This design was run with modified .lib files in place of the original ASAP7 PDK's. Gate delays, capacitances and power were changed (see the excerpt below), so these are not the results of the original ASAP7. The PDK's .lef, .gds and wire RC files are unchanged.

$ cat src/rtl/pipelined_adder.sv
// Purpose : pipelined ripple-carry adder, sum = (a + b + cin) mod 2^WIDTH, carry split into CHUNK-bit stages.
// Latency : NSTAGES = WIDTH/CHUNK cycles from accept to out_valid; one result per clock sustained.
// Backpressure: global stall; when out_valid && !out_ready every stage holds and in_ready drops.
//
// Ports:
//   clk, rst_n            clock (rising edge), asynchronous active-low reset
//   in_valid/in_ready     operand handshake for a, b, cin (and sub when enabled)
//   out_valid/out_ready   result handshake for sum, cout
//   a, b [WIDTH-1:0]      operands; cin carry-in
//   sum [WIDTH-1:0]       modular sum; cout carry out of bit WIDTH-1
//
// Optional feature macro: ADDER_SUB_EN
//   Adds input 'sub'. With sub=1 the block computes a + ~b + 1 (cin ignored);
//   cout=1 then means no borrow (a >= b unsigned).
//
// WIDTH must be a multiple of CHUNK, and WIDTH/CHUNK must be in 1..16.

module pipelined_adder #(
  parameter int WIDTH = 8,
  parameter int CHUNK = 4
) (
  input  logic             clk,
  input  logic             rst_n,
  input  logic             in_valid,
  output logic             in_ready,
  input  logic [WIDTH-1:0] a,
  input  logic [WIDTH-1:0] b,
  input  logic             cin,
`ifdef ADDER_SUB_EN
  input  logic             sub,
`endif
  output logic             out_valid,
  input  logic             out_ready,
  output logic [WIDTH-1:0] sum,
  output logic             cout
);

  localparam int NSTAGES = WIDTH / CHUNK;

  // Per-stage pipeline registers. a_q/b_q carry the full operands so later
  // stages can pick up their still-unprocessed upper chunks; s_q carries the
  // sum bits completed so far; c_q is the carry into the next chunk.
  logic             v_q [NSTAGES];
  logic [WIDTH-1:0] a_q [NSTAGES];
  logic [WIDTH-1:0] b_q [NSTAGES];
  logic [WIDTH-1:0] s_q [NSTAGES];
  logic             c_q [NSTAGES];

  logic             v_d [NSTAGES];
  logic [WIDTH-1:0] a_d [NSTAGES];
  logic [WIDTH-1:0] b_d [NSTAGES];
  logic [WIDTH-1:0] s_d [NSTAGES];
  logic             c_d [NSTAGES];

  logic             en;
  logic [WIDTH-1:0] b_eff;
  logic             cin_eff;

  // Subtraction is folded in before stage 0: invert b and force the carry-in,
  // so the rest of the pipeline is a plain adder and needs no mode bit.
`ifdef ADDER_SUB_EN
  assign b_eff   = sub ? ~b : b;
  assign cin_eff = sub ? 1'b1 : cin;
`else
  assign b_eff   = b;
  assign cin_eff = cin;
`endif

  // Single global enable: the whole pipe advances unless the output is
  // holding a result the consumer has not taken. Empty stages shift too.
  assign en       = !(out_valid && !out_ready);
  assign in_ready = en;

  // Next-state for every stage. The cur_* variables walk along the pipe:
  // they start at the ports (input of stage 0) and are then switched to the
  // registers of stage k, which feed stage k+1.
  always_comb begin
    logic [WIDTH-1:0] cur_a;
    logic [WIDTH-1:0] cur_b;
    logic [WIDTH-1:0] cur_s;
    logic             cur_c;
    logic             cur_v;
    logic [CHUNK:0]   part;

    cur_a = a;
    cur_b = b_eff;
    cur_s = '0;
    cur_c = cin_eff;
    cur_v = in_valid;
    part  = '0;

    for (int k = 0; k < NSTAGES; k++) begin
      part = {1'b0, cur_a[k*CHUNK +: CHUNK]}
           + {1'b0, cur_b[k*CHUNK +: CHUNK]}
           + {{CHUNK{1'b0}}, cur_c};

      v_d[k]                   = cur_v;
      a_d[k]                   = cur_a;
      b_d[k]                   = cur_b;
      s_d[k]                   = cur_s;
      s_d[k][k*CHUNK +: CHUNK] = part[CHUNK-1:0];
      c_d[k]                   = part[CHUNK];

      cur_a = a_q[k];
      cur_b = b_q[k];
      cur_s = s_q[k];
      cur_c = c_q[k];
      cur_v = v_q[k];
    end
  end

  // Datapath is reset as well so sum/cout read 0 while in reset.
  always_ff @(posedge clk or negedge rst_n) begin
    if (!rst_n) begin
      for (int k = 0; k < NSTAGES; k++) begin
        v_q[k] <= 1'b0;
        a_q[k] <= '0;
        b_q[k] <= '0;
        s_q[k] <= '0;
        c_q[k] <= 1'b0;
      end
    end else if (en) begin
      for (int k = 0; k < NSTAGES; k++) begin
        v_q[k] <= v_d[k];
        a_q[k] <= a_d[k];
        b_q[k] <= b_d[k];
        s_q[k] <= s_d[k];
        c_q[k] <= c_d[k];
      end
    end
  end

  assign out_valid = v_q[NSTAGES-1];
  assign sum       = s_q[NSTAGES-1];
  assign cout      = c_q[NSTAGES-1];

endmodule

$ cat config.mk
export PLATFORM = asap7
export DESIGN_NAME = pipelined_adder
export DESIGN_NICKNAME = d
export VERILOG_FILES = /design/src/rtl/pipelined_adder.sv
export SDC_FILE = /design/constraint.sdc
export NUM_CORES = 1
export LEC_CHECK = 0
export BC_NLDM_LIB_FILES = /design/modified/asap7sc7p5t_AO_RVT_FF_nldm_211120.lib /design/modified/asap7sc7p5t_INVBUF_RVT_FF_nldm_220122.lib /design/modified/asap7sc7p5t_OA_RVT_FF_nldm_211120.lib /design/modified/asap7sc7p5t_SIMPLE_RVT_FF_nldm_211120.lib /design/modified/asap7sc7p5t_SEQ_RVT_FF_nldm_220123.lib
export BUFFER_PORTS_ARGS = -buffer_cell BUFx2_ASAP7_75t_R
export CORE_AREA = 2.5 2.5 9.1 10
export CORNER = BC
export CTS_BUF_LIST = BUFx2_ASAP7_75t_R BUFx4_ASAP7_75t_R BUFx8_ASAP7_75t_R
export CTS_CLUSTER_SIZE = 12
export DETAILED_ROUTE_END_ITERATION = 7
export DIE_AREA = 0 0 11.6 12.5
export GPL_ROUTABILITY_DRIVEN = 0
export HOLD_SLACK_MARGIN = 8.0
export SETUP_SLACK_MARGIN = 20.0
export SYNTH_ARGS = -nofsm -noshare
export SYNTH_HDL_FRONTEND = slang
export SYNTH_SLANG_ARGS = --single-unit
$ cat constraint.sdc
# times in ps, capacitances in fF
create_clock -name clk -period 250 [get_ports clk]
set_input_delay 12.5 -clock clk [delete_from_list [all_inputs] [get_ports clk]]
set_output_delay 12.5 -clock clk [all_outputs]
set_load 10 [all_outputs]
$ cat asap7_excerpts/config.mk
# Some lines of asap7/config.mk
# A value set with ?= is a default, which the design's own settings replace.
export DONT_USE_CELLS          = *x1p*_ASAP7* *xp*_ASAP7*
export DONT_USE_CELLS          += SDF* ICG*
export IO_PLACER_H             ?= M4
export IO_PLACER_V             ?= M5
export MIN_ROUTING_LAYER       ?= M2
export MIN_CLK_ROUTING_LAYER   ?= M4
export MAX_ROUTING_LAYER       ?= M7
$ cat asap7_excerpts/tech.lef
# Some lines of asap7/lef/asap7_tech_1x_201209.lef
LAYER M1
  TYPE ROUTING ;
  DIRECTION VERTICAL ;
  PITCH 0.036 ;
  WIDTH 0.018 ;
END M1
LAYER M2
  TYPE ROUTING ;
  DIRECTION HORIZONTAL ;
  WIDTH 0.018 ;
  PITCH 0.045 0.036 ;
END M2
LAYER M3
  TYPE ROUTING ;
  DIRECTION VERTICAL ;
  PITCH 0.036 ;
  WIDTH 0.018 ;
END M3
LAYER M4
  TYPE ROUTING ;
  DIRECTION HORIZONTAL ;
  PITCH 0.048 ;
  WIDTH 0.024 ;
END M4
LAYER M5
  TYPE ROUTING ;
  DIRECTION VERTICAL ;
  PITCH 0.048 ;
  WIDTH 0.024 ;
END M5
LAYER M6
  TYPE ROUTING ;
  DIRECTION HORIZONTAL ;
  PITCH 0.064 ;
  WIDTH 0.032 ;
END M6
LAYER M7
  TYPE ROUTING ;
  DIRECTION VERTICAL ;
  PITCH 0.064 ;
  WIDTH 0.032 ;
  TYPE ROUTING ;
  DIRECTION VERTICAL ;
END M7
# Some lines of asap7/lef/asap7sc7p5t_28_R_1x_220121a.lef
SITE asap7sc7p5t
  CLASS CORE ;
  SIZE 0.054 BY 0.270 ;
END asap7sc7p5t
$ cat asap7_excerpts/setRC.tcl
# Some lines of asap7/setRC.tcl
# Resistance in kohm and capacitance in fF, per um of wire. Final timing uses extracted values instead.
set_layer_rc -layer M2 -resistance 4.62311E-02 -capacitance 1.84542E-01
set_layer_rc -layer M3 -resistance 3.63251E-02 -capacitance 1.53955E-01
set_layer_rc -layer M4 -resistance 2.03083E-02 -capacitance 1.89434E-01
set_layer_rc -layer M5 -resistance 1.93005E-02 -capacitance 1.71593E-01
set_layer_rc -layer M6 -resistance 1.18619E-02 -capacitance 1.76146E-01
set_layer_rc -layer M7 -resistance 1.25311E-02 -capacitance 1.47030E-01
set_wire_rc -signal -resistance 3.23151E-02 -capacitance 1.73323E-01
set_wire_rc -clock -resistance 5.13971E-02 -capacitance 1.44549E-01
$ cat asap7_excerpts/modified/cells.lib
/* Modified .lib (not the original ASAP7 values) */
/* Excerpt of the modified library that the flow read. Cells: for some kinds of gate, the type with
   the most instances after synthesis (run 1). It also covers part of the worst setup path after
   layout (run 1). Some of that path's arcs have their delay table, with only the index points near
   the path's slews and loads. Where several tables fit an arc's edges, the slowest sets its delay;
   tables that set no delay on this path are left out. Further tables are examples, with their first
   few index points only. Units and nominal conditions, the same in each file, are given once. Other
   cells, attributes and tables are omitted. */
/* /design/modified/asap7sc7p5t_AO_RVT_FF_nldm_211120.lib (modified) */
library (asap7sc7p5t_AO_RVT_FF_nldm_211120) {
  delay_model : table_lookup;
  capacitive_load_unit (1,ff);
  leakage_power_unit : "1pW";
  time_unit : "1ps";
  voltage_unit : "1V";
  input_threshold_pct_fall : 50;
  input_threshold_pct_rise : 50;
  nom_voltage : 0.77;
  output_threshold_pct_fall : 50;
  output_threshold_pct_rise : 50;
  slew_lower_threshold_pct_fall : 10;
  slew_lower_threshold_pct_rise : 10;
  slew_upper_threshold_pct_fall : 90;
  slew_upper_threshold_pct_rise : 90;
  lu_table_template (delay_template_7x7_x1) {
    variable_1 : input_net_transition;
    variable_2 : total_output_net_capacitance;
  }
  cell (AO21x1_ASAP7_75t_R) {
    area : 0.08748;
    leakage_power () {
      value : 82.0151;
    }
    pin (Y) {
      direction : output;
      function : "(A1 * A2) + (B)";
      timing () {
        related_pin : "A1";
        timing_sense : positive_unate;
        timing_type : combinational;
        cell_rise (delay_template_7x7_x1) {
          index_1 ("5, 10");
          index_2 ("0.72, 1.44, 2.88");
          values ( \
            "9.47523, 11.2232, 14.3541", \
            "10.1499, 11.9007, 15.0275" \
          );
        }
      }
    }
    pin (A1) {
      direction : input;
      capacitance : 0.527007;
    }
    pin (A2) {
      direction : input;
      capacitance : 0.539047;
    }
    pin (B) {
      direction : input;
      capacitance : 0.539294;
    }
  }
}
/* /design/modified/asap7sc7p5t_INVBUF_RVT_FF_nldm_220122.lib (modified) */
library (asap7sc7p5t_INVBUF_RVT_FF_nldm_211120) {
  lu_table_template (delay_template_7x7_x1) {
    variable_1 : input_net_transition;
    variable_2 : total_output_net_capacitance;
  }
  cell (BUFx2_ASAP7_75t_R) {
    area : 0.0729;
    leakage_power () {
      value : 96.5462;
    }
    pin (Y) {
      direction : output;
      function : "A";
      timing () {
        related_pin : "A";
        timing_sense : positive_unate;
        timing_type : combinational;
        cell_rise (delay_template_7x7_x1) {
          index_1 ("5, 10, 20");
          index_2 ("1.44, 2.88, 5.76");
          values ( \
            "11.4214, 13.4798, 17.1297", \
            "12.7938, 14.8469, 18.4991", \
            "15.2259, 17.2662, 20.9091" \
          );
        }
      }
    }
    pin (A) {
      direction : input;
      capacitance : 0.559731;
    }
  }
  cell (INVx1_ASAP7_75t_R) {
    area : 0.04374;
    leakage_power () {
      value : 42.7272;
    }
    pin (Y) {
      direction : output;
      function : "!A";
      timing () {
        related_pin : "A";
        timing_sense : negative_unate;
        timing_type : combinational;
        cell_fall (delay_template_7x7_x1) {
          index_1 ("10, 20, 40");
          index_2 ("1.44, 2.88");
          values ( \
            "8.33355, 11.9382", \
            "10.6682, 15.0768", \
            "13.6675, 19.629" \
          );
        }
      }
    }
    pin (A) {
      direction : input;
      capacitance : 0.74525;
    }
  }
}
/* /design/modified/asap7sc7p5t_OA_RVT_FF_nldm_211120.lib (modified) */
library (asap7sc7p5t_OA_RVT_FF_nldm_211120) {
  lu_table_template (delay_template_7x7_x1) {
    variable_1 : input_net_transition;
    variable_2 : total_output_net_capacitance;
  }
  power_lut_template (power_template_7x7_x1) {
    variable_1 : input_transition_time;
    variable_2 : total_output_net_capacitance;
  }
  cell (OA21x2_ASAP7_75t_R) {
    area : 0.10206;
    leakage_power () {
      value : 79.3233;
    }
    pin (Y) {
      direction : output;
      function : "(A1 * B) + (A2 * B)";
      timing () {
        related_pin : "A2";
        timing_sense : positive_unate;
        timing_type : combinational;
        cell_rise (delay_template_7x7_x1) {
          index_1 ("5, 10, 20");
          index_2 ("1.44, 2.88");
          values ( \
            "14.7579, 17.2211", \
            "16.0948, 18.5577", \
            "18.7392, 21.1957" \
          );
        }
      }
      internal_power () {
        related_pin : "B";
        when : "(!A1 * A2)";
        rise_power (power_template_7x7_x1) {
          index_1 ("5, 10, 20");
          index_2 ("1.44, 2.88");
          values ( \
            "0.201201, 0.210512", \
            "0.195734, 0.204427", \
            "0.191327, 0.197547" \
          );
        }
      }
    }
    pin (A1) {
      direction : input;
      capacitance : 0.568888;
    }
    pin (A2) {
      direction : input;
      capacitance : 0.596611;
    }
    pin (B) {
      direction : input;
      capacitance : 0.585415;
    }
  }
}
/* /design/modified/asap7sc7p5t_SIMPLE_RVT_FF_nldm_211120.lib (modified) */
library (asap7sc7p5t_SIMPLE_RVT_FF_nldm_250407) {
  lu_table_template (delay_template_7x7) {
    variable_1 : input_net_transition;
    variable_2 : total_output_net_capacitance;
  }
  power_lut_template (power_template_7x7) {
    variable_1 : input_transition_time;
    variable_2 : total_output_net_capacitance;
  }
  cell (AND2x2_ASAP7_75t_R) {
    area : 0.08748;
    cell_leakage_power : 121.548;
    leakage_power () {
      value : 121.548;
    }
    pin (Y) {
      direction : output;
      function : "(A * B)";
      timing () {
        related_pin : "A";
        timing_sense : positive_unate;
        timing_type : combinational;
        cell_rise (delay_template_7x7) {
          index_1 ("5, 10, 20");
          index_2 ("1.44, 2.88, 5.76");
          values ( \
            "17.152, 20.0889, 25.1551", \
            "18.2968, 21.2309, 26.2905", \
            "20.34, 23.2897, 28.3642" \
          );
        }
      }
    }
    pin (A) {
      direction : input;
      capacitance : 0.548561;
    }
    pin (B) {
      direction : input;
      capacitance : 0.559701;
    }
  }
  cell (FAx1_ASAP7_75t_R) {
    area : 0.20412;
    pin (CON) {
      direction : output;
      function : "(!A * !B) + (!A * !CI) + (!B * !CI)";
      timing () {
        related_pin : "CI";
        timing_sense : negative_unate;
        timing_type : combinational;
        when : "(!A * B)";
        cell_rise (delay_template_7x7) {
          index_1 ("5, 10, 20");
          index_2 ("1.44, 2.88");
          values ( \
            "15.4477, 22.1861", \
            "16.7387, 23.5255", \
            "19.4658, 26.2596" \
          );
        }
      }
    }
    pin (SN) {
      direction : output;
      function : "(A * B * !CI) + (A * !B * CI) + (!A * B * CI) + (!A * !B * !CI)";
    }
    pin (A) {
      direction : input;
      capacitance : 1.81852;
    }
    pin (B) {
      direction : input;
      capacitance : 1.99536;
    }
    pin (CI) {
      direction : input;
      capacitance : 1.46965;
    }
  }
  cell (MAJx2_ASAP7_75t_R) {
    area : 0.13122;
    cell_leakage_power : 86.049;
    leakage_power () {
      value : 86.049;
    }
    pin (Y) {
      direction : output;
      function : "(A * B) + (A * C) + (B * C)";
    }
    pin (A) {
      direction : input;
      capacitance : 0.587479;
    }
    pin (B) {
      direction : input;
      capacitance : 1.11312;
    }
    pin (C) {
      direction : input;
      capacitance : 0.958583;
    }
  }
  cell (NAND2x1_ASAP7_75t_R) {
    area : 0.08748;
    cell_leakage_power : 83.9762;
    leakage_power () {
      value : 83.9762;
    }
    pin (Y) {
      direction : output;
      function : "(!A) + (!B)";
      timing () {
        related_pin : "A";
        timing_sense : negative_unate;
        timing_type : combinational;
        cell_rise (delay_template_7x7) {
          index_1 ("5, 10");
          index_2 ("0.72, 1.44, 2.88");
          values ( \
            "6.5917, 8.29362, 11.6019", \
            "7.98488, 9.69697, 13.0278" \
          );
        }
      }
      internal_power () {
        related_pin : "B";
        rise_power (power_template_7x7) {
          index_1 ("5, 10, 20");
          index_2 ("0.72, 1.44, 2.88");
          values ( \
            "0.3082, 0.336963, 0.36328", \
            "0.281097, 0.306051, 0.335077", \
            "0.271515, 0.286444, 0.306471" \
          );
        }
      }
    }
    pin (A) {
      direction : input;
      capacitance : 1.13293;
    }
    pin (B) {
      direction : input;
      capacitance : 1.13458;
    }
  }
  cell (NOR2x1_ASAP7_75t_R) {
    area : 0.08748;
    cell_leakage_power : 57.3411;
    leakage_power () {
      value : 57.3411;
    }
    pin (Y) {
      direction : output;
      function : "(!A * !B)";
      timing () {
        related_pin : "A";
        timing_sense : negative_unate;
        timing_type : combinational;
        cell_rise (delay_template_7x7) {
          index_1 ("5, 10, 20");
          index_2 ("0.72, 1.44");
          values ( \
            "7.2763, 9.30214", \
            "8.58328, 10.6738", \
            "10.2671, 12.7595" \
          );
        }
      }
    }
    pin (A) {
      direction : input;
      capacitance : 0.893341;
    }
    pin (B) {
      direction : input;
      capacitance : 0.905436;
    }
  }
  cell (OR2x2_ASAP7_75t_R) {
    area : 0.08748;
    cell_leakage_power : 120.683;
    leakage_power () {
      value : 120.683;
    }
    pin (Y) {
      direction : output;
      function : "(A) + (B)";
      timing () {
        related_pin : "A";
        timing_sense : positive_unate;
        timing_type : combinational;
        cell_rise (delay_template_7x7) {
          index_1 ("5, 10");
          index_2 ("1.44, 2.88, 5.76");
          values ( \
            "18.5688, 21.6307, 27.0284", \
            "20.5977, 23.6517, 29.0594" \
          );
        }
      }
    }
    pin (A) {
      direction : input;
      capacitance : 0.551154;
    }
    pin (B) {
      direction : input;
      capacitance : 0.54916;
    }
  }
  cell (TIEHIx1_ASAP7_75t_R) {
    area : 0.04374;
    cell_leakage_power : 0.743768;
    leakage_power () {
      value : 0.743768;
    }
    pin (H) {
      direction : output;
      function : "1";
    }
  }
  cell (XOR2x2_ASAP7_75t_R) {
    area : 0.16038;
    cell_leakage_power : 151.411;
    leakage_power () {
      value : 151.411;
    }
    pin (Y) {
      direction : output;
      function : "(A * !B) + (!A * B)";
      timing () {
        related_pin : "B";
        timing_sense : non_unate;
        timing_type : combinational;
        cell_rise (delay_template_7x7) {
          index_1 ("20, 40, 80");
          index_2 ("1.44, 2.88");
          values ( \
            "32.6051, 35.6221", \
            "37.6983, 40.7017", \
            "45.1227, 48.1301" \
          );
        }
      }
    }
    pin (A) {
      direction : input;
      capacitance : 0.786703;
    }
    pin (B) {
      direction : input;
      capacitance : 0.854575;
    }
  }
}
/* /design/modified/asap7sc7p5t_SEQ_RVT_FF_nldm_220123.lib (modified) */
library (asap7sc7p5t_SEQ_RVT_FF_nldm_220123) {
  lu_table_template (delay_template_7x7) {
    variable_1 : input_net_transition;
    variable_2 : total_output_net_capacitance;
  }
  power_lut_template (passive_power_template_7x1) {
    variable_1 : input_transition_time;
  }
  cell (DFFASRHQNx1_ASAP7_75t_R) {
    area : 0.37908;
    leakage_power () {
      value : 253.592;
    }
    pin (QN) {
      direction : output;
      function : "IQN";
      timing () {
        related_pin : "CLK";
        timing_sense : non_unate;
        timing_type : rising_edge;
        cell_rise (delay_template_7x7) {
          index_1 ("20, 40");
          index_2 ("0.72, 1.44");
          values ( \
            "51.8702, 56.3336", \
            "56.8352, 61.2812" \
          );
        }
      }
    }
    pin (CLK) {
      direction : input;
      capacitance : 0.483026;
      internal_power () {
        when : "(!D * !RESETN * !SETN * !QN)";
        rise_power (passive_power_template_7x1) {
          index_1 ("5, 10");
          values ( \
            "0.471645, 0.464821" \
          );
        }
      }
    }
    pin (D) {
      direction : input;
      capacitance : 0.598492;
    }
    pin (RESETN) {
      direction : input;
      capacitance : 0.770793;
    }
    pin (SETN) {
      direction : input;
      capacitance : 1.11788;
    }
    ff (IQN,IQNN) {
      clear : "!SETN";
      clocked_on : "CLK";
      next_state : "!D";
      preset : "!RESETN";
    }
  }
}
# results with the modified .lib
* Word level (Yosys, flattened, before mapping)
Index checks and enable logic that the tools add are counted.
** Word-level totals
- Output and inout port bits :: 11
- Bits in registers :: 32
- Input port bits :: 21
** Operators by class
- Add/subtract/negate cells :: 4
- Reductions and logical operators :: 3
** Operators with widths (count)
- $add 4x4->5 :: 2
- $add 5x1->5 :: 2
- $logic_not 1->1 :: 2
- $logic_and 1x1->1 :: 1

* Longest topological paths before layout
Gate-level depths: netlist (run 1).
- Word-level depth :: 3
- Gate-level depth with buffers :: 8

* Worst setup path after synthesis (run 1)
Ideal clock, no wire load.
- Path kind :: reg-to-reg
- Start point :: register a_q, in the netlist a_d[4]
- End point :: register s_q, in the netlist sum[6]
- Clock period less this slack :: 201.6 ps
- Data arrival time :: 183.1 ps
- Buffers on the path :: 0
- Setup slack :: 48.4 ps
- Library setup time :: 18.5 ps
- Data required time :: 231.5 ps
- Stages on the path, launching flop included :: 8
- Path through :: DFFASRHQNx1 -> INVx1 -> FAx1 -> INVx1 -> FAx1 -> XOR2x2 -> XNOR2x2 -> OA21x2
** Between the ends
- Cells in the longest elaborated chain, start to end :: 2
** Ends and longest elaborated chain
- start: declaration :: RTL line 44 : logic [WIDTH-1:0] a_q [NSTAGES];
- start signal: indexed assignment :: RTL line 125 : a_q[k] <= a_d[k];
- $add 4x4->5 :: RTL line 94 : + {1'b0, cur_b[k*CHUNK +: CHUNK]}
- $add 5x1->5 :: RTL line 95 : + {{CHUNK{1'b0}}, cur_c};
- end signal: indexed assignment :: RTL line 127 : s_q[k] <= s_d[k];
- end: declaration :: RTL line 46 : logic [WIDTH-1:0] s_q [NSTAGES];
No other way between the ends.
A chain may end at the register's enable or synchronous reset.

* Final worst setup path (run 1)
Ends and elaborated chain as after synthesis.

* Cells and area after synthesis (run 1), for the excerpt's cell types
** Cells by type
- DFFASRHQNx1 :: count 24, area 9.098 µm²
- INVx1 :: count 18, area 0.787 µm²
- NAND2x1 :: count 15, area 1.312 µm²
- OA21x2 :: count 10, area 1.021 µm²
- AO21x1 :: count 9, area 0.787 µm²
- AND2x2 :: count 8, area 0.700 µm²
- MAJx2 :: count 7, area 0.919 µm²
- FAx1 :: count 4, area 0.816 µm²
- XOR2x2 :: count 4, area 0.642 µm²
- BUFx2 :: count 4, area 0.292 µm²
- NOR2x1 :: count 3, area 0.262 µm²
- OR2x2 :: count 1, area 0.087 µm²
- TIEHIx1 :: count 1, area 0.044 µm²
- types not in the excerpt (9) :: count 13, area 1.589 µm²
- all cells :: count 121, area 18.356 µm²

* Slew, load and delay along the final worst setup path (run 1)
With extracted wires. A load is pins plus wire; the timer also models wire resistance, so a delay can differ from the table's value at that load.
** Start of the path
- Path kind :: reg-to-reg
- Launch clock arrival :: 31.6 ps
** Arcs
- DFFASRHQNx1 :: timing arc CLK->QN, transitions rise->rise, input wire delay 0.0 ps, input transition 25.1 ps, fanout 1, load capacitance 0.90 fF, cell delay 54.2 ps, arrival at the output 85.9 ps
- INVx1 :: timing arc A->Y, transitions rise->fall, input wire delay 0.1 ps, input transition 18.1 ps, fanout 2, load capacitance 2.69 fF, cell delay 13.8 ps, arrival at the output 99.7 ps
- FAx1 :: timing arc B->CON, transitions fall->rise, input wire delay 0.2 ps, input transition 18.4 ps, fanout 2, load capacitance 1.82 fF, cell delay 21.9 ps, arrival at the output 121.9 ps
- INVx1 :: timing arc A->Y, transitions rise->fall, input wire delay 0.1 ps, input transition 32.1 ps, fanout 1, load capacitance 1.65 fF, cell delay 13.2 ps, arrival at the output 135.1 ps
- FAx1 :: timing arc CI->CON, transitions fall->rise, input wire delay 0.2 ps, input transition 16.6 ps, fanout 2, load capacitance 1.97 fF, cell delay 21.0 ps, arrival at the output 156.3 ps
- XOR2x2 :: timing arc B->Y, transitions rise->rise, input wire delay 0.1 ps, input transition 33.7 ps, fanout 1, load capacitance 0.84 fF, cell delay 34.8 ps, arrival at the output 191.3 ps
- XNOR2x2 :: timing arc B->Y, transitions rise->rise, input wire delay 0.1 ps, input transition 8.8 ps, fanout 1, load capacitance 0.64 fF, cell delay 23.2 ps, arrival at the output 214.5 ps
- OA21x2 :: timing arc A2->Y, transitions rise->rise, input wire delay 0.0 ps, input transition 8.1 ps, fanout 1, load capacitance 0.65 fF, cell delay 14.2 ps, arrival at the output 228.7 ps
** At the end point
- Data arrival time :: 228.8 ps
- Data required time :: 269.4 ps
- Setup slack :: 40.6 ps

# results with the modified .lib
==> results.py, run 1 <==
metrics = {
    "run_status": {
        "status": "finished, final reports clean",
    },
    "global_route": {
        "grt_pass1_vias": 1395,
        "grt_max_degree": 25,
        "grt.overflow.total": 0,
        "grt_util_all_layers_pct": 3.306,
        "grt_first_pass_wirelength_um": 617,
    },
    "worst_setup_path": {
        "crit_chain": "INVx1 > FAx1 > INVx1 > FAx1 > XOR2x2 > XNOR2x2 > OA21x2",
        "r2r_slack_ps": 41,
        "cp.depth": 7,
        "path_class": "flop to flop",
        "cp.buffers_inverters": 2,
        "crit_family": "XOR/XNOR gates",
        "cp_max_fo": 2,
        "cpPeakStageDelay_ps": 54,
        "worst_path_max_delay_cell": "DFFASRHQNx1",
        "reg2regPathDepth": 7,
        "worstPathArrival_ps": 229,
        "cp-end-kind": "flop",
        "start_kind": "flop",
        "cp.required_ps": 269,
    },
    "detailed_routing": {
        "initialDrtViolationCount": 7,
        "viasPerCell": 5.040,
        "route.detailed.drc": 0,
        "m4WireLength_um": 38,
        "m3_length_um": 187,
        "final_antenna_net_count": 0,
        "drt-pass1-iter-count": 2,
        "routedLengthm2_um": 121,
        "wire_per_inst_um": 1.380,
        "drt_wl_total_um": 378,
        "vias": 1381,
    },
    "floorplanning": {
        "core_area_um2": 47.63,
        "row_count": 27,
        "ios": 32,
        "dieArea_um2": 145.0,
        "die_h_um": 12.50,
        "start_util_pct": 38.54,
        "die_x_um": 11.60,
    },
    "sta": {
        "hold_violations": 0,
        "worst_clock_skew_ps": 2.976,
        "fmax_ghz": 4.776,
        "fin_hold_ws_ps": 10.09,
        "post-route-min-period_ps": 209.4,
        "relSlewSlack_pct": 77.58,
        "fin_setup_tns_ps": 0,
        "slew_viol_final": 0,
        "rsz0062_at_grt": "false",
        "worst_pin_slew_ps": 71.74,
        "min_period_over_period_pct": 83.76,
        "setup_viol": 0,
        "setup_ws_ps": 40.60,
    },
    "power_and_ir_drop": {
        "powerDensity_nw_per_um2": 22840,
        "power_uw": 605.3,
        "vdd_drop_max_mv": 3.226,
        "p_leak_nw": 14.25,
    },
    "cts": {
        "cts-buffers-inserted": 3,
        "cts-root-buf": "BUFx2",
        "cts_setup_buffers": 0,
        "holdBufCountCts": 43,
        "clk_latency_ps": 32,
        "ctsHtreeMaxLevel": 1,
        "cts_tree": "built",
        "clockBufferDepth": 2,
        "cts_sinks": 24,
        "ctsResizeCount": 0,
        "clk_pin_slew_worst_paths_ps": 25,
    },
    "worst_hold_path": {
        "min_path_type": "input pin to flop",
        "holdPathStages": 5,
    },
    "cells_and_area": {
        "final_cell_mix": "78 x BUFx2, 24 x DFFASRHQNx1, 24 x TIEHIx1, 18 x INVx1, 15 x NAND2x1",
        "syn_to_final_growth_pct": 44.40,
        "regArea_um2": 9.098,
        "drive_gt1_share_pct": 52.27,
        "final_common_cell": "BUFx2",
        "n_fill_cell": 294,
        "nets": 247,
        "insertedDiodeCount": 0,
        "fin_util_pct": 55.65,
        "multi_input_area_um2": 8.063,
    },
    "synth": {
        "syn_area_um2": 18.36,
        "synthCells": 121,
        "ys_seq_area_share_pct": 49.56,
        "yosysWarnings": 1,
        "synth.distinct_cells": 22,
        "syn_avg_cell_area_um2": 0.1517,
        "ys_ff_latch": 24,
    },
    "place": {
        "post-dp-hpwl_um": 288.6,
        "io_buffers": 31,
        "dp_slack_ps": 43.04,
    },
    "run": {
        "cap_violations": 0,
    },
}
[power breakdown]
part           internal, mW  total (mW)  switching [mW]
Combinational         0.127       0.280           0.152
Clock                0.0166      0.0576          0.0410
Sequential            0.247       0.268          0.0210
Total                 0.391       0.605           0.214
[flip-flops by register name (all words and copies together), names as in the netlist]
register,count
b_d,4
out_valid,1
sum,8
a_d,4
cout,1
v_d,1
c_q,1
s_d,4
[metal layers]
| layer | part of all wire [%] | global-route usage (%) | vias to the layer above |
|---|---|---|---|
| M1 | - | - | 539 |
| M2 | 32 | 5.472 | 759 |
| M3 | 49 | 7.077 | 59 |
| M4 | 10 | 1.592 | 24 |
| M5 | 8.2 | 2.030 | 0 |
| M6 | 0 | 0 | 0 |
| M7 | 0 | 0 | - |
[cells in the mapped netlist]
master,instances,area (um2)
OA211x2,1,0.1166
OR2x2,1,0.08748
MAJx2,7,0.9185
BUFx2,4,0.2916
AO21x1,9,0.7873
NOR2x2,1,0.1458
FAx1,4,0.8165
TIEHIx1,1,0.04374
XNOR2x1,1,0.1750
AND3x1,1,0.08748
DFFASRHQNx1,24,9.098
OR3x1,1,0.08748
OAI21x1,2,0.2333
INVx3,1,0.07290
AND2x2,8,0.6998
OA21x2,10,1.021
NAND2x1,15,1.312
XOR2x2,4,0.6415
INVx1,18,0.7873
NOR2x1,3,0.2624
XNOR2x2,2,0.3208
AOI21x1,3,0.3499
[per-stage QoR]
stage	instance area [um2]	instances
after CTS	26.43	273
after floorplan	19.36	144
after detailed placement	23.08	227
final	26.51	274
after global placement	23.08	227
after global routing	26.51	274
[kinds of logic after synthesis]
kind of cell,after synthesis,share of synthesized area [%]
adders and majority gates,11,9.452
xor gates and xnor gates,7,6.195
and+or+nand+nor,30,14.61
other,1,0.2383
AOI/OAI and AO/OA,25,13.66
DFF,24,49.56
buffers and inverters,23,6.275
[area by class of cell]
class / count / share of cell area [%]
flip-flops and latches: 24 / 34.32
clock buffers: 3 / 0.8251
well taps: 54 / 5.941
multi-input cells: 73 / 30.42
inverters: 19 / 3.245
repair buffers: 77 / 21.29
tie cells: 24 / 3.960
[final timing paths]
check                      startpoint         to
setup / recovery               a_d[4]     sum[6]
hold / removal              out_ready  out_valid
setup reg to reg               a_d[4]     sum[6]
hold reg to reg                v_d[0]  out_valid
max in group asynchronous       rst_n       cout
min in group asynchronous       rst_n     b_d[5]
[worst register-to-register path, delay by kind of cell (launching register included)]
family / cells / stage delay [ps]
adders and majority gates: 2 / 43
buffers and inverters: 2 / 27
DFF: 1 / 54
xor gates and xnor gates: 2 / 58
AOI/OAI and AO/OA: 1 / 14
(Power assumes the default switching activity.)
==> inputs of run 2 (changes only) <==
--- a/config.mk
+++ b/config.mk
@@ -5,14 +5,15 @@
 export SDC_FILE = /design/constraint.sdc
 export NUM_CORES = 1
 export LEC_CHECK = 0
+export ABC_AREA = 1
 export BC_NLDM_LIB_FILES = /design/modified/asap7sc7p5t_AO_RVT_FF_nldm_211120.lib /design/modified/asap7sc7p5t_INVBUF_RVT_FF_nldm_220122.lib /design/modified/asap7sc7p5t_OA_RVT_FF_nldm_211120.lib /design/modified/asap7sc7p5t_SIMPLE_RVT_FF_nldm_211120.lib /design/modified/asap7sc7p5t_SEQ_RVT_FF_nldm_220123.lib
 export BUFFER_PORTS_ARGS = -buffer_cell BUFx2_ASAP7_75t_R
-export CORE_AREA = 2.5 2.5 9.1 10
+export CORE_AREA = 2.5 2.5 9.2 10.1
 export CORNER = BC
 export CTS_BUF_LIST = BUFx2_ASAP7_75t_R BUFx4_ASAP7_75t_R BUFx8_ASAP7_75t_R
 export CTS_CLUSTER_SIZE = 12
 export DETAILED_ROUTE_END_ITERATION = 7
-export DIE_AREA = 0 0 11.6 12.5
+export DIE_AREA = 0 0 11.7 12.6
 export GPL_ROUTABILITY_DRIVEN = 0
 export HOLD_SLACK_MARGIN = 8.0
 export SETUP_SLACK_MARGIN = 20.0
==> constraint.sdc (replaced) <==
# times in ps, capacitances in fF
create_clock -name clk -period 220 [get_ports clk]
set_input_delay 11 -clock clk [delete_from_list [all_inputs] [get_ports clk]]
set_output_delay 11 -clock clk [all_outputs]
set_load 10 [all_outputs]
# results with the modified .lib
==> results.py, run 2 <==
metrics = {
    "run_status": {
        "status": "finished, final reports clean",
    },
    "sta": {
        "fmax_ghz": 5.273,
        "min_period_over_period_pct": 86.20,
        "post-route-min-period_ps": 189.6,
        "fin_setup_tns_ps": 0,
        "relSlewSlack_pct": 78.93,
        "hold_violations": 0,
        "slew_viol_final": 0,
        "setup_viol": 0,
        "rsz0062_at_grt": "false",
        "worst_clock_skew_ps": 3.745,
        "worst_pin_slew_ps": 67.43,
    },
    "detailed_routing": {
        "final_antenna_net_count": 0,
        "drt-pass1-iter-count": 4,
        "wire_per_inst_um": 1.351,
        "viasPerCell": 4.944,
        "route.detailed.drc": 0,
        "drt_wl_total_um": 389,
        "vias": 1424,
        "initialDrtViolationCount": 39,
    },
    "global_route": {
        "grt.overflow.total": 0,
        "grt_pass1_vias": 1453,
        "grt_max_degree": 32,
        "grt_first_pass_wirelength_um": 643,
        "grt_util_all_layers_pct": 3.321,
    },
    "worst_setup_path": {
        "start_kind": "flop",
        "cp_max_fo": 31,
        "reg2reg_from": "a_d[4]",
        "cp-end-kind": "primary output",
        "path_class": "flop to primary output",
        "cp.required_ps": 209,
        "reg2regPathDepth": 6,
        "worstPathArrival_ps": 179,
        "timing.rr.end": "sum[6]",
        "r2r_slack_ps": 39,
    },
    "floorplanning": {
        "row_count": 27,
        "die_x_um": 11.70,
        "die_h_um": 12.60,
        "dieArea_um2": 147.4,
        "ios": 32,
        "start_util_pct": 39.51,
        "core_area_um2": 48.42,
    },
    "cells_and_area": {
        "nets": 260,
        "n_fill_cell": 268,
        "final_common_cell": "BUFx2",
        "largest_reg_flops": 8,
        "final_cell_mix": "81 x BUFx2, 24 x DFFASRHQNx1, 24 x TIEHIx1, 23 x NOR2x1, 22 x INVx1",
        "stdcell_area_um2": 27.50,
        "insertedDiodeCount": 0,
        "regArea_um2": 9.098,
        "multi_input_area_um2": 8.500,
        "syn_to_final_growth_pct": 43.75,
        "drive_gt1_share_pct": 38.89,
        "layout.cells.non_filler": 288,
    },
    "cts": {
        "cts-buffers-inserted": 3,
        "cts-root-buf": "BUFx2",
        "clk_pin_slew_worst_paths_ps": 29,
        "clk_latency_ps": 33,
        "cts_sinks": 24,
        "ctsHtreeMaxLevel": 1,
        "clockBufferDepth": 2,
        "cts_tree": "built",
    },
    "synth": {
        "ys_seq_area_share_pct": 47.56,
        "synth_top_area_share_pct": 47.56,
        "synth_area_leaders": "DFFASRHQNx1 48%, NOR2x1 11%, AO21x1 9.6%",
        "synth_most_common_cell": "DFFASRHQNx1",
        "ys_ff_latch": 24,
        "synth.distinct_cells": 24,
        "synthCells": 132,
        "yosysWarnings": 1,
        "synth_common_cells": "24 x DFFASRHQNx1, 23 x NOR2x1, 22 x INVx1",
        "yosysTopAreaCell": "DFFASRHQNx1",
        "syn_avg_cell_area_um2": 0.1449,
        "synthFlopType": "DFFASRHQNx1",
        "async_flop_share_pct": 100.0,
        "syn_area_um2": 19.13,
    },
    "run": {
        "cap_violations": 0,
    },
    "place": {
        "io_buffers": 31,
        "post-dp-hpwl_um": 291.4,
        "place_inst": 237,
        "placed_area_um2": 23.66,
    },
    "power_and_ir_drop": {
        "vdd_drop_max_mv": 4.903,
        "powerDensity_nw_per_um2": 24610,
        "p_leak_nw": 13.37,
    },
    "worst_hold_path": {
        "min-delay-start": "b[5]",
        "min_path_type": "input pin to flop",
        "holdPathEnd": "b_d[5]",
        "holdPathStages": 5,
    },
}
==> run 2: cell types whose count changed after synthesis, moves of 3 or more <==
cell,before,now
NOR2x1,3,23
AO21x1,9,21
OA21x2,10,1
AND2x2,8,0
MAJx2,7,0
NAND2x1,15,9
INVx1,18,22
OAI21x1,2,6
AOI211x1,0,3
BUFx2,4,1
==> run 2: critical path, stage by stage (launching register included) <==
cell and delay (ps):
DFFASRHQNx1 64, NOR2x2 18, INVx4 24, BUFx2 31
==> run 2: through the flow <==
stage | hold WS, ps | total power [mW] | setup WS [ps] | utilization (%)
floorplan | -10.30 | 0.5175 | 46.40 | -
global placement | 13.70 | 0.5666 | 42.65 | 48.87
detailed placement | 14.43 | 0.5690 | 41.31 | 48.87
CTS | 8.981 | 0.6811 | 26.38 | 56.76
global route | 9.824 | 0.6970 | 25.49 | 56.79
finish | 9.942 | 0.6769 | 30.37 | 56.79
==> run 2: layout make-up <==
class                   count  area share, %
clock buffers               4          1.432
inverters                  24          4.030
multi-input cells          79          30.91
flip-flops and latches     24          33.09
well taps                  54          5.726
tie cells                  24          3.818
repair buffers             79          21.00
==> run 2: cell families (layout without fill, tap and decap cells) <==
kind of cell             count (synthesis)  in the layout  synth area share [%]
AND/OR/NAND/NOR                         34             34                 15.85
AO/OA/AOI/OAI                           37             37                 20.81
other                                    1             24                0.2287
adder cells (fa/ha/maj)                  4              4                 4.268
XOR/XNOR                                 4              4                 3.506
flip-flops                              24             24                 47.56
buffers and inverters                   28            107                 7.774
==> run 2: worst max path at each step <==
stage	cells past startpoint	slack, ps	start	endpoint
floorplan	6	46	a_d[4]	sum[6]
global placement	6	43	a_d[4]	sum[6]
detailed placement	6	41	a_d[4]	sum[6]
CTS	3	26	out_valid	in_ready
global route	3	25	out_valid	in_ready
finish	3	30	out_valid	in_ready
==> run 2: metal layers <==
metal  wire (um)  GRT usage (%)
M7             0              0
M4            31          1.711
M5            23          1.487
M6             0              0
M3           204          6.948
M2           130          6.000
==> run 2: report_power, final <==
group	switching, mW	total [mW]	internal, mW
registers	0.0234	0.292	0.269
logic	0.176	0.296	0.120
clock network	0.0497	0.0889	0.0392
total	0.249	0.677	0.428
==> run 2: timing repair <==
item                                   CTS  global route
setup buffers                            0             0
setup endpoints to repair                0             1
hold buffers                            47             0
resized for setup                        0             1
endpoints found under the hold margin   38             0
==> inputs of run 3 (changes only) <==
--- a/config.mk
+++ b/config.mk
@@ -8,14 +8,15 @@
 export ABC_AREA = 1
 export BC_NLDM_LIB_FILES = /design/modified/asap7sc7p5t_AO_RVT_FF_nldm_211120.lib /design/modified/asap7sc7p5t_INVBUF_RVT_FF_nldm_220122.lib /design/modified/asap7sc7p5t_OA_RVT_FF_nldm_211120.lib /design/modified/asap7sc7p5t_SIMPLE_RVT_FF_nldm_211120.lib /design/modified/asap7sc7p5t_SEQ_RVT_FF_nldm_220123.lib
 export BUFFER_PORTS_ARGS = -buffer_cell BUFx2_ASAP7_75t_R
-export CORE_AREA = 2.5 2.5 9.2 10.1
+export CORE_AREA = 2.5 2.5 8.2 9
 export CORNER = BC
 export CTS_BUF_LIST = BUFx2_ASAP7_75t_R BUFx4_ASAP7_75t_R BUFx8_ASAP7_75t_R
 export CTS_CLUSTER_SIZE = 12
 export DETAILED_ROUTE_END_ITERATION = 7
-export DIE_AREA = 0 0 11.7 12.6
+export DIE_AREA = 0 0 10.7 11.5
 export GPL_ROUTABILITY_DRIVEN = 0
 export HOLD_SLACK_MARGIN = 8.0
+export PLACE_DENSITY = 0.8
 export SETUP_SLACK_MARGIN = 20.0
 export SYNTH_ARGS = -nofsm -noshare
 export SYNTH_HDL_FRONTEND = slang
# results with the modified .lib
==> results.py, run 3 (synthesis gave the netlist of run 2 again) <==
metrics = {
    "detailed_routing": {
        "drt-pass1-iter-count": 4,
        "wire_per_inst_um": 1.525,
        "final_antenna_net_count": 0,
        "drt_wl_total_um": 424,
        "initialDrtViolationCount": 33,
        "viasPerCell": 5.349,
        "vias": 1487,
        "route.detailed.drc": 0,
    },
    "power_and_ir_drop": {
        "vdd_drop_max_mv": 15.24,
        "p_seq_share_pct": 43.2,
        "power_uw": 676.6,
        "powerDensity_nw_per_um2": 24950,
        "netSwitchingPower_uw": 249.6,
        "pwr-share-comb_pct": 43.8,
        "p_int_uw": 427.0,
        "p_leak_nw": 13.27,
        "swShare_pct": 36.89,
        "power_frac_clock_pct": 12.9,
    },
    "place": {
        "post-dp-hpwl_um": 288.6,
        "place_inst": 229,
        "placed_area_um2": 23.43,
        "io_buffers": 31,
    },
    "worst_setup_path": {
        "path_class": "flop to primary output",
        "cp.required_ps": 209,
        "worstPathArrival_ps": 179,
        "cp-end-kind": "primary output",
        "cp_max_fo": 31,
        "start_kind": "flop",
    },
    "floorplanning": {
        "ios": 32,
        "core_area_um2": 34.88,
        "dieArea_um2": 123.1,
        "start_util_pct": 54.85,
        "die_x_um": 10.70,
        "row_count": 23,
        "die_h_um": 11.50,
    },
    "sta": {
        "fmax_ghz": 5.266,
        "slew_viol_final": 0,
        "fin_hold_ws_ps": 9.125,
        "worst_clock_skew_ps": 2.430,
        "min_period_over_period_pct": 86.32,
        "setup_viol": 0,
        "fin_setup_tns_ps": 0,
        "rsz0062_at_grt": "false",
        "hold_violations": 0,
        "worst_pin_slew_ps": 68.20,
        "relSlewSlack_pct": 78.69,
        "post-route-min-period_ps": 189.9,
    },
    "global_route": {
        "grt_util_all_layers_pct": 4.352,
        "grt_pass1_vias": 1531,
        "grt.overflow.total": 0,
        "grt_first_pass_wirelength_um": 709,
        "grt_max_degree": 32,
    },
    "cts": {
        "cts-root-buf": "BUFx2",
        "cts_tree": "built",
        "clockBufferDepth": 2,
        "clk_latency_ps": 31,
        "cts-buffers-inserted": 3,
        "ctsHtreeMaxLevel": 1,
        "cts_sinks": 24,
        "clk_pin_slew_worst_paths_ps": 26,
        "cts_setup_buffers": 0,
    },
    "cells_and_area": {
        "multi_input_area_um2": 8.500,
        "stdcell_area_um2": 27.12,
        "nets": 258,
        "n_fill_cell": 173,
        "layout.cells.non_filler": 278,
        "insertedDiodeCount": 0,
        "syn_to_final_growth_pct": 41.77,
        "final_cell_mix": "79 x BUFx2, 24 x DFFASRHQNx1, 24 x TIEHIx1, 23 x NOR2x1, 22 x INVx1",
        "final_common_cell": "BUFx2",
        "drive_gt1_share_pct": 38.36,
        "largest_reg_flops": 8,
        "regArea_um2": 9.098,
    },
    "run_status": {
        "status": "finished, final reports clean",
    },
    "worst_hold_path": {
        "min_path_type": "input pin to flop",
    },
    "run": {
        "cap_violations": 0,
    },
}
## run 3: cell count changes in the layout (fill, tap and decap cells not counted)
cell,before,now
BUFx2,81,79
## run 3: area by class of cell
cell class	count	area share, %
multi-input cells	79	31.34
tie cells	24	3.871
inverters	24	4.086
repair buffers	77	20.75
well taps	46	4.946
clock buffers	4	1.452
flip-flops and latches	24	33.55
## run 3: final timing paths
check | startpoint | endpoint | depth (start not counted) | slack [ps]
worst max register to register | a_d[4] | sum[6] | 6 | 36
worst min-delay path | a[3] | c_q[1] | 4 | 9
max in group asynchronous | rst_n | c_q[1] | 5 | 186
worst max-delay path | out_valid | in_ready | 3 | 30
min in group asynchronous | rst_n | sum[7] | 5 | 15
worst min register to register | v_d[0] | out_valid | 1 | 47
## run 3: worst max-delay path, cell delays in order (launching register included)
cell	delay, ps
DFFASRHQNx1	65
NOR2x2	18
INVx4	25
BUFx2	31
## run 3: through the flow
step           util [%]  worst slack (ps)
2_1_floorplan         -             46.40
3_5_place_dp      67.18             41.59
4_1_cts           77.72             27.97
3_3_place_gp      67.18             43.64
5_1_grt           77.76             24.29
6_report          77.76             30.09
## run 3: power groups by stage
stage | combinational [mW] | clock [mW] | sequential (mW)
finish | 0.296 | 0.0876 | 0.293
global route | 0.310 | 0.0927 | 0.295
CTS | 0.297 | 0.0873 | 0.293
detailed placement | 0.269 | 0 | 0.299
global placement | 0.267 | 0 | 0.299
floorplan | 0.221 | 0 | 0.296
## run 3: per-layer routing
| layer | part of all wire [%] | wire [um] | up-vias | global-route usage, % |
|---|---|---|---|---|
| M1 | - | - | 575 | - |
| M2 | 30 | 127 | 815 | 7.271 |
| M3 | 53 | 226 | 76 | 9.904 |
| M4 | 11 | 46 | 21 | 2.285 |
| M5 | 5.7 | 24 | 0 | 1.486 |
| M6 | 0 | 0 | 0 | 0 |
| M7 | 0 | 0 | - | 0 |
## run 3: timing repair
action | CTS | global route
gates resized for setup | 0 | 1
hold buffers | 45 | 0
hold endpoints to repair | 37 | 0
endpoints found under the setup margin | 0 | 1
